--- config.mk ---
export PLATFORM = ihp-sg13g2
export DESIGN_NAME = zigzag_rle_encoder
export DESIGN_NICKNAME = d
export VERILOG_FILES = /design/src/rtl/zigzag_rle_encoder.sv
export SDC_FILE = /design/constraint.sdc
export NUM_CORES = 1
export LEC_CHECK = 0
export BUFFER_PORTS_ARGS = -buffer_cell sg13g2_buf_2
export CAP_MARGIN = 0
export CORE_UTILIZATION = 50
export DETAILED_ROUTE_END_ITERATION = 8
export PLACE_DENSITY = 0.76
export SLEW_MARGIN = 40
export SYNTH_ARGS = -nofsm -noshare
export SYNTH_HDL_FRONTEND = slang
export SYNTH_SLANG_ARGS = --single-unit
--- constraint.sdc ---
create_clock -name clk -period 1.3 [get_ports clk]
set_input_delay 0.26 -clock clk [delete_from_list [all_inputs] [get_ports clk]]
set_output_delay 0.26 -clock clk [all_outputs]
set_load 0.03 [all_outputs]
--- src/rtl/zigzag_rle_encoder.sv ---
// Reads a finished 8x8 quantised block in zigzag order and emits JPEG-style
// run-length symbols (DC, run/level, ZRL, EOB) to the entropy coder.
module zigzag_rle_encoder #(
  parameter int COEF_W = 12
) (
  input  logic                     clk,
  input  logic                     reset_n,
  input  logic                     hold,
  input  logic                     dctq_valid,
  output logic                     rd_en,
  output logic [5:0]               rd_addr,
  input  logic signed [COEF_W-1:0] coef_in,
  output logic                     out_valid,
  input  logic                     out_ready,
  output logic                     out_dc,
  output logic                     out_zrl,
  output logic                     out_eob,
  output logic [3:0]               out_run,
  output logic signed [COEF_W-1:0] out_level,
  output logic                     busy,
  output logic                     overrun,
  output logic [1:0]               dbg_state
);

  // Handshake: a symbol transfers on a cycle with out_valid & out_ready & ~hold;
  // out_valid and all symbol fields stay constant until that transfer.

  typedef enum logic [1:0] {IDLE = 2'd0, READ = 2'd1, FLUSH = 2'd2} state_t;

  localparam logic [5:0] ZZ [64] = '{
    6'd0,  6'd1,  6'd8,  6'd16, 6'd9,  6'd2,  6'd3,  6'd10,
    6'd17, 6'd24, 6'd32, 6'd25, 6'd18, 6'd11, 6'd4,  6'd5,
    6'd12, 6'd19, 6'd26, 6'd33, 6'd40, 6'd48, 6'd41, 6'd34,
    6'd27, 6'd20, 6'd13, 6'd6,  6'd7,  6'd14, 6'd21, 6'd28,
    6'd35, 6'd42, 6'd49, 6'd56, 6'd57, 6'd50, 6'd43, 6'd36,
    6'd29, 6'd22, 6'd15, 6'd23, 6'd30, 6'd37, 6'd44, 6'd51,
    6'd58, 6'd59, 6'd52, 6'd45, 6'd38, 6'd31, 6'd39, 6'd46,
    6'd53, 6'd60, 6'd61, 6'd54, 6'd47, 6'd55, 6'd62, 6'd63
  };

  state_t             state_q, state_d;
  logic [6:0]         k_q, k_d;
  logic               stg_vld_q, stg_vld_d;
  logic [5:0]         stg_k_q, stg_k_d;
  logic [4:0]         run_q, run_d;
  logic [1:0]         zrl_q, zrl_d;
  logic               pend_q, pend_d;
  logic               ovr_q, ovr_d;
  logic               need_eob_q, need_eob_d;
  logic               vld_q, vld_d;
  logic               dc_q, dc_d;
  logic               zsym_q, zsym_d;
  logic               eob_q, eob_d;
  logic [3:0]         srun_q, srun_d;
  logic [COEF_W-1:0]  lvl_q, lvl_d;

  logic               coef_nz, out_stall, zrl_blk, stall, rd_fire, eval, take, pend_after;
  logic               emit, e_dc, e_zrl, e_eob;
  logic [3:0]         e_run;
  logic [COEF_W-1:0]  e_lvl;

  assign coef_nz   = |coef_in;
  assign out_stall = vld_q & ~out_ready;
  assign zrl_blk   = stg_vld_q & coef_nz & (zrl_q != 2'd0);
  assign stall     = hold | out_stall | zrl_blk;
  assign rd_fire   = (state_q == READ) & ~stall & ~k_q[6];
  assign eval      = (state_q == READ) & stg_vld_q & ~hold & ~out_stall;

  assign rd_en     = rd_fire;
  assign rd_addr   = ZZ[k_q[5:0]];
  assign out_valid = vld_q;
  assign out_dc    = dc_q;
  assign out_zrl   = zsym_q;
  assign out_eob   = eob_q;
  assign out_run   = srun_q;
  assign out_level = lvl_q;
  assign busy      = (state_q != IDLE);
  assign overrun   = ovr_q;
  assign dbg_state = state_q;

  always_comb begin
    state_d    = state_q;
    k_d        = k_q;
    stg_vld_d  = stg_vld_q;
    stg_k_d    = stg_k_q;
    run_d      = run_q;
    zrl_d      = zrl_q;
    need_eob_d = need_eob_q;
    vld_d      = vld_q;
    dc_d       = dc_q;
    zsym_d     = zsym_q;
    eob_d      = eob_q;
    srun_d     = srun_q;
    lvl_d      = lvl_q;
    take       = 1'b0;
    emit       = 1'b0;
    e_dc       = 1'b0;
    e_zrl      = 1'b0;
    e_eob      = 1'b0;
    e_run      = 4'd0;
    e_lvl      = '0;
    if (!hold) begin
      if (vld_q && out_ready) vld_d = 1'b0;
      unique case (state_q)
        IDLE: if (dctq_valid || pend_q) take = 1'b1;
        READ: begin
          if (rd_fire) begin
            k_d       = k_q + 7'd1;
            stg_vld_d = 1'b1;
            stg_k_d   = k_q[5:0];
          end
          if (eval) begin
            if (zrl_blk) begin
              // Nonzero coefficient stays staged until the queued ZRLs are out.
              emit  = 1'b1;
              e_zrl = 1'b1;
              e_run = 4'd15;
              zrl_d = zrl_q - 2'd1;
            end else begin
              if (!rd_fire) stg_vld_d = 1'b0;
              if (stg_k_q == 6'd0) begin
                emit  = 1'b1;
                e_dc  = 1'b1;
                e_lvl = coef_in;
              end else if (!coef_nz) begin
                if (run_q == 5'd15) begin
                  run_d = 5'd0;
                  if (zrl_q != 2'd3) zrl_d = zrl_q + 2'd1;
                end else begin
                  run_d = run_q + 5'd1;
                end
              end else begin
                emit  = 1'b1;
                e_run = run_q[3:0];
                e_lvl = coef_in;
                run_d = 5'd0;
              end
              if (stg_k_q == 6'd63) begin
                state_d    = FLUSH;
                need_eob_d = ~coef_nz;
                zrl_d      = 2'd0;
              end
            end
          end
        end
        FLUSH: begin
          if (need_eob_q) begin
            if (!out_stall) begin
              emit       = 1'b1;
              e_eob      = 1'b1;
              need_eob_d = 1'b0;
            end
          end else if (!out_stall) begin
            // Last symbol is leaving; the next block may start reading now.
            if (pend_q) take = 1'b1;
            else        state_d = IDLE;
          end
        end
        default: state_d = IDLE;
      endcase
      if (take) begin
        state_d   = READ;
        k_d       = 7'd0;
        run_d     = 5'd0;
        zrl_d     = 2'd0;
        stg_vld_d = 1'b0;
      end
      if (emit) begin
        vld_d  = 1'b1;
        dc_d   = e_dc;
        zsym_d = e_zrl;
        eob_d  = e_eob;
        srun_d = e_run;
        lvl_d  = e_lvl;
      end
    end
  end

  // Pulses are latched even under hold; a pulse arriving while one is queued is lost.
  always_comb begin
    pend_after = take ? 1'b0 : pend_q;
    pend_d     = pend_after;
    ovr_d      = ovr_q;
    if (dctq_valid && !((state_q == IDLE) && !hold && !pend_q)) begin
      if (pend_after) ovr_d  = 1'b1;
      else            pend_d = 1'b1;
    end
  end

  always_ff @(posedge clk or negedge reset_n) begin
    if (!reset_n) begin
      state_q    <= IDLE;
      k_q        <= 7'd0;
      stg_vld_q  <= 1'b0;
      stg_k_q    <= 6'd0;
      run_q      <= 5'd0;
      zrl_q      <= 2'd0;
      pend_q     <= 1'b0;
      ovr_q      <= 1'b0;
      need_eob_q <= 1'b0;
      vld_q      <= 1'b0;
      dc_q       <= 1'b0;
      zsym_q     <= 1'b0;
      eob_q      <= 1'b0;
      srun_q     <= 4'd0;
      lvl_q      <= '0;
    end else begin
      state_q    <= state_d;
      k_q        <= k_d;
      stg_vld_q  <= stg_vld_d;
      stg_k_q    <= stg_k_d;
      run_q      <= run_d;
      zrl_q      <= zrl_d;
      pend_q     <= pend_d;
      ovr_q      <= ovr_d;
      need_eob_q <= need_eob_d;
      vld_q      <= vld_d;
      dc_q       <= dc_d;
      zsym_q     <= zsym_d;
      eob_q      <= eob_d;
      srun_q     <= srun_d;
      lvl_q      <= lvl_d;
    end
  end

endmodule
=== After elaboration in Yosys (flattened, before gate mapping) ===
Memories as Yosys holds them, arrays and structs flattened.
Cells that the tools add are included.

* Register bits after elaboration: 46
* Memory bits (read-only): 384
* Output and inout port bits: 31
* Logic and storage cells: 165
* Memories: 1

{| class="wikitable"
|+ Memory list
! memory !! words !! bits a word !! rd ports !! clocked after Yosys merged registers in !! wr ports !! RTL line !! RTL
|-
| (name not given) || 64 || 6 || 1 || 0 || 0 || 70 || <nowiki>assign rd_addr = ZZ[k_q[5:0]];</nowiki>
|}

* $add $sub $neg: 4
* $lt $le $gt $ge: 1
* Equality and inequality tests: 19
* Muxes and demuxes: 78
* Bitwise operators: 17
* Reduce and logical (&&, ||, !) cells: 30

{| class="wikitable"
|+ Operators with widths
! cell !! count
|-
| $mux W12 || 5
|-
| $mux W1 || 36
|-
| $mux W5 || 7
|-
| $mux W2 || 16
|-
| $mux W7 || 3
|-
| $mux W4 || 5
|-
| $ne A3 B2 Y1 const B || 5
|-
| $reduce_bool A2 Y1 || 7
|-
| $mux W6 || 2
|-
| $reduce_or A12 Y1 || 1
|-
| $reduce_and A5 Y1 || 2
|-
| $and A1 B1 Y1 || 8
|-
| $ne A2 B1 Y1 const B || 4
|-
| $reduce_and A2 Y1 || 4
|-
| $reduce_and A8 Y1 || 1
|-
| $reduce_bool A4 Y1 || 2
|-
| $add A7 B1 Y7 const B || 1
|-
| $ge A7 B7 Y1 const B || 1
|-
| $not A6 Y7 || 1
|-
| $reduce_and A7 Y1 || 1
|-
| $eq A6 B6 Y1 const B || 1
|-
| $logic_not A6 Y1 || 1
|-
| $ne A2 B2 Y1 const B || 3
|-
| $not A1 Y1 || 6
|-
| other kinds (17) || 26
|}

=== Longest topological paths before layout ===
Gate-level depths: netlist of the first run.

* Depth in word-level cells: 13
* Gate-level depth with buffers: 8

=== Worst setup path after synthesis of the first run ===
Ideal clock, no wire load.

* Path kind: reg-to-output
* From: register k_q[4]
* To: output rd_addr[1]
* Data arrival time: 1.053 ns
* Data required time: 1.040 ns
* Path slack: -0.013 ns
* Stages on the path, launching flop included: 8
* Buffers on the path: 1
* Cell sequence: dfrbpq_1 buf_1 nor2b_1 a21oi_1 nand2b_1 o21ai_1 mux2_1 a221oi_1

* Longest elaborated chain between the ends: 4

{| class="wikitable"
|+ RTL lines
! item !! RTL line !! RTL
|-
| from (decl) || 42 || <nowiki>logic [6:0] k_q, k_d;</nowiki>
|-
| from (signal assigned) || 209 || <nowiki>k_q <= k_d;</nowiki>
|-
| $not A6 Y7 (not written as such) || 70 ||
|-
| $mem_v2 Z64 W6 || n/a ||
|-
| $mux W6 (not written as such) (2 in series) || 70 ||
|-
| to (decl) || 11 || <nowiki>output logic [5:0] rd_addr,</nowiki>
|}

No other way between the ends. The select of a mux whose other input is x is not followed.

=== Worst setup path after layout of the first run ===
* From: register k_q[4]
* To: output rd_addr[0]

The elaborated chain is that of the path after synthesis.

==> results of run 1 <==
-- cell usage after synthesis (9+ instances only) --
cell | number | area (µm²)
dfrbpq_1 | 46 | 2253
o21ai_1 | 42 | 381.0
nor2_1 | 35 | 254.0
inv_1 | 31 | 168.7
nand2_1 | 26 | 188.7
a21oi_1 | 20 | 181.4
a22oi_1 | 18 | 195.3
a221oi_1 | 13 | 188.7
buf_1 | 13 | 94.35
nor3_1 | 11 | 99.79
a21o_1 | 10 | 127.0
nand2b_1 | 9 | 81.65
nor2b_1 | 9 | 81.65
-- worst max-delay path, stage by stage (launching register included) --
cell	delay [ns]
dfrbpq_2	0.22
buf_8	0.09
nor2b_2	0.16
o21ai_1	0.08
mux4_1	0.19
a221oi_1	0.10
buf_2	0.16
-- state kept, by name, indices dropped and copies added, names as in the netlist --
register / count
out_dc: 1
need_eob_q: 1
out_zrl: 1
pend_q: 1
k_q: 7
stg_vld_q: 1
out_run: 4
overrun: 1
zrl_q: 2
out_valid: 1
run_q: 5
stg_k_q: 6
out_level: 12
dbg_state: 2
out_eob: 1
-- layout make-up --
cell class / count / area [µm²]
multi-input cells: 234 / 2488
inverters: 31 / 177.8
clock buffers: 9 / 130.6
fillers: 448 / 2752
flip-flops and latches: 46 / 2264
clock inverters: 2 / 10.89
repair buffers: 165 / 1520
-- path summary, 6_finish.rpt --
kind	endpoint	slack, ns	startpoint
worst max register to register	run_q[1]	-0.03	zrl_q[1]
worst min register to register	out_eob	0.28	out_eob
min in group asynchronous	out_level[11]	0.26	reset_n
worst max-delay path	rd_addr[0]	-0.19	k_q[4]
worst min-delay path	overrun	0.23	dctq_valid
max in group asynchronous	dbg_state[1]	0.61	reset_n
-- stage by stage --
step	setup TNS [ns]	std cells	instance area [µm²]	utilization, %
2_1_floorplan	-0.0001094	330	4946	-
3_3_place_gp	-0.9377	443	5917	63.32
3_5_place_dp	-2.721	443	5917	63.32
4_1_cts	-0.9680	477	6418	68.68
5_1_grt	-2.663	487	6592	70.54
6_report	-0.9749	487	6592	70.54
-- logic make-up (layout without fill, tap and decap cells) --
| kind of cell | count (synthesis) | after routing | synth area share, % |
|---|---|---|---|
| compound gates | 103 | 103 | 21.73 |
| xor+xnor | 4 | 4 | 1.175 |
| buf+inv | 50 | 207 | 6.648 |
| flops | 46 | 46 | 45.62 |
| mux | 6 | 6 | 3.012 |
| simple gates | 121 | 121 | 21.82 |
-- power by group through the flow --
stage	sequential, W	combinational (W)	clock, W
floorplan	0.00274	0.00138	0
global placement	0.00261	0.00237	0
detailed placement	0.00261	0.00243	0
CTS	0.00260	0.00267	0.000568
global route	0.00264	0.00304	0.000628
finish	0.00261	0.00280	0.000559
-- routing by layer --
layer	GRT usage (%)	wire, µm	vias to the layer above
Metal5	0	0	-
Metal4	0.07823	502	0
Metal3	12.66	4530	102
Metal2	22.63	6228	1354
Metal1	-	-	1520
-- what timing repair did --
item | CTS | global route
setup buffers | 23 | 16
cloned | 0 | 0
resized for setup | 35 | 26
pin swaps | 8 | 17
endpoints found under the setup margin | 10 | 42
==> impl_metrics.ini, run 1 <==
[timing]
timing.fmax_mhz = 669.7
hold_viol = 0
max_slew_margin_pct = 90.06
tightest_slew_ns = 0.2491
setup_slack_ns = -0.1932
final-setup-viol-count = 10
slew_violations = 0
drv_fanout = 0
timing.final.crit_share_pct = 114.9
rsz0062_at_grt = yes
period_minus_slack_ns = 1.493
fin_worst_skew_ns = 0.009780
hold_ws_ns = 0.2346

[route]
viasPerCell = 6.111
vias = 2976
ant_nets = 0
drt_iter0_drc = 177
drc = 0
wl_um = 11260
routedWlPerCell_um = 23.12
drtPass1Iterations = 4

[clock_tree]
h-tree-depth = 3
clk_latency_ns = 0.23
cts_root_buf = buf_4
cts_buffer_depth = 2
cts_hold_buffers = 0
clkSlewWorstSetupHoldPaths_ns = 0.05
cts.sinks = 46
cts_tree = done
cts-buffers-inserted = 9

[critical_path]
critPathArrivalTime_ns = 1.23
crit_type = reg2out
critPathMaxFanout = 6
cp-start-kind = flip-flop
worst-r2r-cell-count = 7
cp.required_ns = 1.04
end_kind = output pin

[power_and_ir_drop]
p_leak_nw = 214.9
power_frac_clock_pct = 9.4
power_frac_seq_pct = 43.7
p_int_w = 0.003893
power.net_switching_w = 0.002079
power.density_nw_per_um2 = 905.9
p_comb_share_pct = 46.9
power.total_w = 0.005972
irDropWorstVdd_mv = 8.524
sw_frac_of_total_pct = 34.81

[yosys]
syn-mean-instance-area_um2 = 14.97
syn_area_um2 = 4941
synthFlopType = dfrbpq_1
synth_warnings = 1
synthCells = 330
synth.distinct_cells = 29
ys_seq_elements = 46
seq_area_frac_synth_pct = 45.62
synth_nets = 347

[global_routing]
grt_overflow = 0
grt.total_usage_pct = 8.547
grt_pass1_vias = 2906
grt_pass1_wl_um = 17690
antenna_found_initial = 0
grt_max_degree = 9

[min_path]
holdPathStages = 3
min_path_type = in2reg

[floorplan]
fp.coreArea_um2 = 9344
ios = 48
fp.dieArea_um2 = 18060
die_h_um = 134.4
initial_core_util_pct = 52.87
chipWidth_um = 134.4
tap_cells = 0
rows = 25

[run_status]
violations = negative setup slack
outcome = finished, violations left

[finish]
diodes = 0
syn2layout_area_growth_pct = 33.42
layout_common_cells = 88 x buf_1, 60 x buf_2, 42 x o21ai_1, 40 x dfrbpq_1, 29 x nor2_1
drive_above_1_share_pct = 26.28
nNetsFinal = 504
final_common_cell = buf_1

[placed_design]
gp_congestion = 0.4753
dp_hpwl_um = 8375
dp_slack_ns = -0.1469
io_buffers = 47

[run]
drv_cap = 0
Power figures use the tool's default switching activity.
==> run 2, diff against run 1 <==
--- a/config.mk
+++ b/config.mk
@@ -9,7 +9,9 @@
 export CAP_MARGIN = 0
 export CORE_UTILIZATION = 50
 export DETAILED_ROUTE_END_ITERATION = 8
+export HOLD_SLACK_MARGIN = 0.05
 export PLACE_DENSITY = 0.76
+export RECOVER_POWER = 25
 export SLEW_MARGIN = 40
 export SYNTH_ARGS = -nofsm -noshare
 export SYNTH_HDL_FRONTEND = slang
==> impl_metrics.ini, run 2 (synthesized netlist as in run 1, its figures left out) <==
[clock_tree]
h-tree-depth = 3
cts_tree = done
clkSlewWorstSetupHoldPaths_ns = 0.05
cts.sinks = 46
cts-buffers-inserted = 9
cts_root_buf = buf_4
cts_buffer_depth = 2
clk_latency_ns = 0.23

[placed_design]
dp_hpwl_um = 8375
dp_slack_ns = -0.1469
placed_area_um2 = 5917
io_buffers = 47
gp_congestion = 0.4753

[min_path]
min_path_type = in2reg
holdPathStages = 3

[finish]
nNetsFinal = 504
diodes = 0
largest_register_ffs = 12
syn2layout_area_growth_pct = 33.35
layout_common_cells = 90 x buf_1, 58 x buf_2, 42 x o21ai_1, 40 x dfrbpq_1, 29 x nor2_1
final_common_cell = buf_1
stdcell_area_um2 = 6588
drive_above_1_share_pct = 25.87

[route]
drc = 0
wl_um = 11270
drt_iter0_drc = 173
vias = 2971
viasPerCell = 6.101
drtPass1Iterations = 4
routedWlPerCell_um = 23.13
ant_nets = 0

[power_and_ir_drop]
irDropWorstVdd_mv = 8.523
power.total_w = 0.005970
p_leak_nw = 214.8
power.density_nw_per_um2 = 906.2

[floorplan]
fp.coreArea_um2 = 9344
ios = 48
die_h_um = 134.4
fp.dieArea_um2 = 18060
rows = 25
chipWidth_um = 134.4
initial_core_util_pct = 52.87
tap_cells = 0

[global_routing]
use_metal4_pct = 0.07823
grt-busiest-layer = Metal2
antenna_found_initial = 0
grtUsagemetal2_pct = 22.63
grt_overflow = 0
grt_pass1_vias = 2906
grt_max_degree = 9
use_metal3_pct = 12.66
grt.total_usage_pct = 8.547
grt_pass1_wl_um = 17690

[timing]
rsz0062_at_grt = yes
timing.final.crit_share_pct = 114.6
fin_worst_skew_ns = 0.009814
hold_viol = 0
setup_slack_ns = -0.1897
final-setup-viol-count = 10
timing.fmax_mhz = 671.3
max_slew_margin_pct = 89.84
drv_fanout = 0
tightest_slew_ns = 0.2547
slew_violations = 0
period_minus_slack_ns = 1.490

[critical_path]
critPathArrivalTime_ns = 1.23
end_kind = output pin
critPathMaxFanout = 6
cp-start-kind = flip-flop
crit_type = reg2out
worst-r2r-cell-count = 7
cp.required_ns = 1.04

[run_status]
outcome = finished, violations left
violations = negative setup slack

[run]
drv_cap = 0
[run 2: layer usage]
metal,part of all wire (%),vias to the layer above,wire [µm]
Metal5,0,-,0
Metal1,-,1520,-
Metal4,4.4,0,493
Metal3,40,99,4549
Metal2,55,1352,6223
[run 2: worst paths after layout]
kind / start / to / slack (ns)
worst min register to register: out_eob / out_eob / 0.28
worst max register to register: zrl_q[1] / run_q[1] / -0.03
min in group asynchronous: reset_n / out_level[11] / 0.34
worst max-delay path: k_q[4] / rd_addr[0] / -0.19
max in group asynchronous: reset_n / dbg_state[1] / 0.48
worst min-delay path: dctq_valid / overrun / 0.24
[run 2: stage by stage]
stage / hold slack, ns / TNS, ns / util (%) / std cells
3_3_place_gp: 0.2711 / -0.9377 / 63.32 / 443
2_1_floorplan: 0.2553 / -0.0001094 / - / 330
4_1_cts: 0.2284 / -0.9680 / 68.68 / 477
5_1_grt: 0.2223 / -2.663 / 70.50 / 487
3_5_place_dp: 0.2754 / -2.721 / 63.32 / 443
6_report: 0.2354 / -0.9518 / 70.50 / 487
[run 2: report_power, final]
part,switching [W],internal (W)
registers,0.000199,0.00241
logic,0.00158,0.00122
clock network,0.000299,0.000259
[run 2: cell type report]
class                   instances  area (µm²)
repair buffers                165        1517
clock inverters                 2       10.89
flip-flops and latches         46        2264
multi-input cells             234        2488
clock buffers                   9       130.6
inverters                      31       177.8
fillers                       450        2756
[run 2: critical path, cell delays in order, from the launching register on]
cell and delay [ns]:
dfrbpq_2 0.22, buf_8 0.09, nor2b_2 0.16, o21ai_1 0.08, mux4_1 0.19, a221oi_1 0.10
buf_2 0.16
[run 2: timing repair]
| action | CTS | global route |
|---|---|---|
| setup buffers | 23 | 16 |
| hold buffers | 0 | 0 |
| pin swaps | 8 | 17 |
| setup endpoints to repair | 10 | 42 |
| endpoints found under the hold margin | 0 | 0 |
| gates resized for setup | 35 | 26 |
==> run 3, diff against run 2 <==
--- a/config.mk
+++ b/config.mk
@@ -8,7 +8,9 @@
 export BUFFER_PORTS_ARGS = -buffer_cell sg13g2_buf_2
 export CAP_MARGIN = 0
 export CORE_UTILIZATION = 50
+export CTS_BUF_LIST = sg13g2_buf_2
 export DETAILED_ROUTE_END_ITERATION = 8
+export GPL_TIMING_DRIVEN = 0
 export HOLD_SLACK_MARGIN = 0.05
 export PLACE_DENSITY = 0.76
 export RECOVER_POWER = 25
==> impl_metrics.ini, run 3 (synthesized netlist as in run 1, its figures left out) <==
[finish]
nNetsFinal = 470
fill_cells = 421
final_common_cell = buf_2
utilization_pct = 70.49
diodes = 0
layout_common_cells = 64 x buf_2, 48 x buf_1, 42 x o21ai_1, 38 x dfrbpq_1, 29 x nor2_1
syn2layout_area_growth_pct = 33.31
drive_above_1_share_pct = 30.24
largest_register_ffs = 12

[critical_path]
end_kind = output pin
cp.required_ns = 1.04
critPathArrivalTime_ns = 1.33
critPathSlowestCell = dfrbpq_2
crit_type = reg2out
cp-start-kind = flip-flop
max_stage_delay_ns = 0.24
critPathMaxFanout = 6
path_cells = buf_8 -> buf_16 -> buf_16 -> a21o_1 -> a22oi_1 -> a21oi_2 -> nor3_2 -> buf_8

[power_and_ir_drop]
sw_frac_of_total_pct = 35.37
p_int_w = 0.004151
p_comb_share_pct = 53.0
power_frac_clock_pct = 6.9
irDropWorstVdd_mv = 14.45
power_frac_seq_pct = 40.1
p_leak_nw = 225.5
power.density_nw_per_um2 = 975.4
power.net_switching_w = 0.002272

[clock_tree]
cts-buffers-inserted = 9
cts_tree = done
h-tree-depth = 3
cts_buffer_depth = 2
cts_root_buf = buf_2
clk_latency_ns = 0.26
cts.sinks = 46
clkSlewWorstSetupHoldPaths_ns = 0.08

[timing]
timing.fmax_mhz = 627.4
hold_viol = 0
fin_worst_skew_ns = 0.01740
drv_fanout = 0
rsz0062_at_grt = yes
tightest_slew_ns = 0.2532
timing.final.crit_share_pct = 122.6
slew_violations = 0
setup_slack_ns = -0.2939
period_minus_slack_ns = 1.594
final-setup-viol-count = 7
max_slew_margin_pct = 89.90

[floorplan]
fp.dieArea_um2 = 18060
chipWidth_um = 134.4
die_h_um = 134.4
initial_core_util_pct = 52.87
rows = 25
tap_cells = 0
fp.coreArea_um2 = 9344
ios = 48

[route]
routedWlPerCell_um = 27.77
viasPerCell = 6.640
ant_nets = 0
wl_um = 12580
drtPass1Iterations = 4
vias = 3008
drt_iter0_drc = 327
drc = 0

[run_status]
outcome = finished, violations left
violations = negative setup slack

[global_routing]
grt_pass1_vias = 2812
grt_pass1_wl_um = 18420
grt.total_usage_pct = 8.921
grt_overflow = 0
antenna_found_initial = 0
grt_max_degree = 9

[placed_design]
dp_hpwl_um = 8277
dp_slack_ns = -0.3605
io_buffers = 46
gp_congestion = 0.4708

[run]
drv_cap = 0

[min_path]
min_path_type = in2reg
run 3: area by class of cell:
cell class	count	area [µm²]	area share (%)
multi-input combinational	234	2475	37.58
sequential	46	2268	34.44
timing repair buffer	115	1279	19.42
clock buffer	9	81.65	1.240
buffer	16	261.3	3.967
inverter	31	210.5	3.196
clock inverter	2	10.89	0.1653
run 3: worst paths after layout:
check / to / slack (ns) / from / cells past startpoint
worst max-delay path: rd_addr[4] / -0.29 / k_q[1] / 8
worst min-delay path: out_eob / 0.18 / hold / 2
worst max register to register: out_run[3] / 0.01 / stg_k_q[1] / 8
worst min register to register: overrun / 0.30 / overrun / 1
max in group asynchronous: out_level[4] / 0.31 / reset_n / 4
min in group asynchronous: k_q[1] / 0.44 / reset_n / 2
run 3: metrics by stage:
| step | setup TNS (ns) | hold WS (ns) | std cells | total power [W] | instance area, µm² |
|---|---|---|---|---|---|
| global route | -2.723 | 0.1541 | 453 | 0.006729 | 6586 |
| CTS | -1.281 | 0.1577 | 432 | 0.005970 | 6227 |
| floorplan | -0.0001094 | 0.2553 | 330 | 0.004120 | 4946 |
| finish | -1.532 | 0.1813 | 453 | 0.006424 | 6586 |
| detailed placement | -11.15 | 0.2846 | 402 | 0.004893 | 5552 |
| global placement | -7.042 | 0.2718 | 376 | 0.004760 | 5363 |
run 3: power by group through the flow:
| stage | sequential (W) | combinational, W | clock (W) |
|---|---|---|---|
| CTS | 0.00255 | 0.00297 | 0.000449 |
| global route | 0.00260 | 0.00363 | 0.000503 |
| global placement | 0.00256 | 0.00220 | 0 |
| detailed placement | 0.00257 | 0.00233 | 0 |
| finish | 0.00258 | 0.00340 | 0.000446 |
| floorplan | 0.00274 | 0.00138 | 0 |
run 3: worst max-delay path: cells and delay by family, from the launching register on:
kind            cells  cell delay [ns]
buf+inv             4             0.34
flops               1             0.24
simple gates        1             0.12
compound gates      3             0.36
run 3: what timing repair did:
item / CTS / global route
endpoints found under the setup margin: 31 / 34
resized for setup: 90 / 27
endpoints found under the hold margin: 0 / 0
setup buffers: 22 / 22
hold buffers: 0 / 0
pin swaps: 15 / 17
cloned: 0 / 0
run 3: layer usage:
layer   up-vias  track usage [%]  wire length, µm
Metal1     1449                -                -
Metal2     1416            23.86             6807
Metal3      141            12.72             4876
Metal4        2           0.4954              883
Metal5        -                0               12
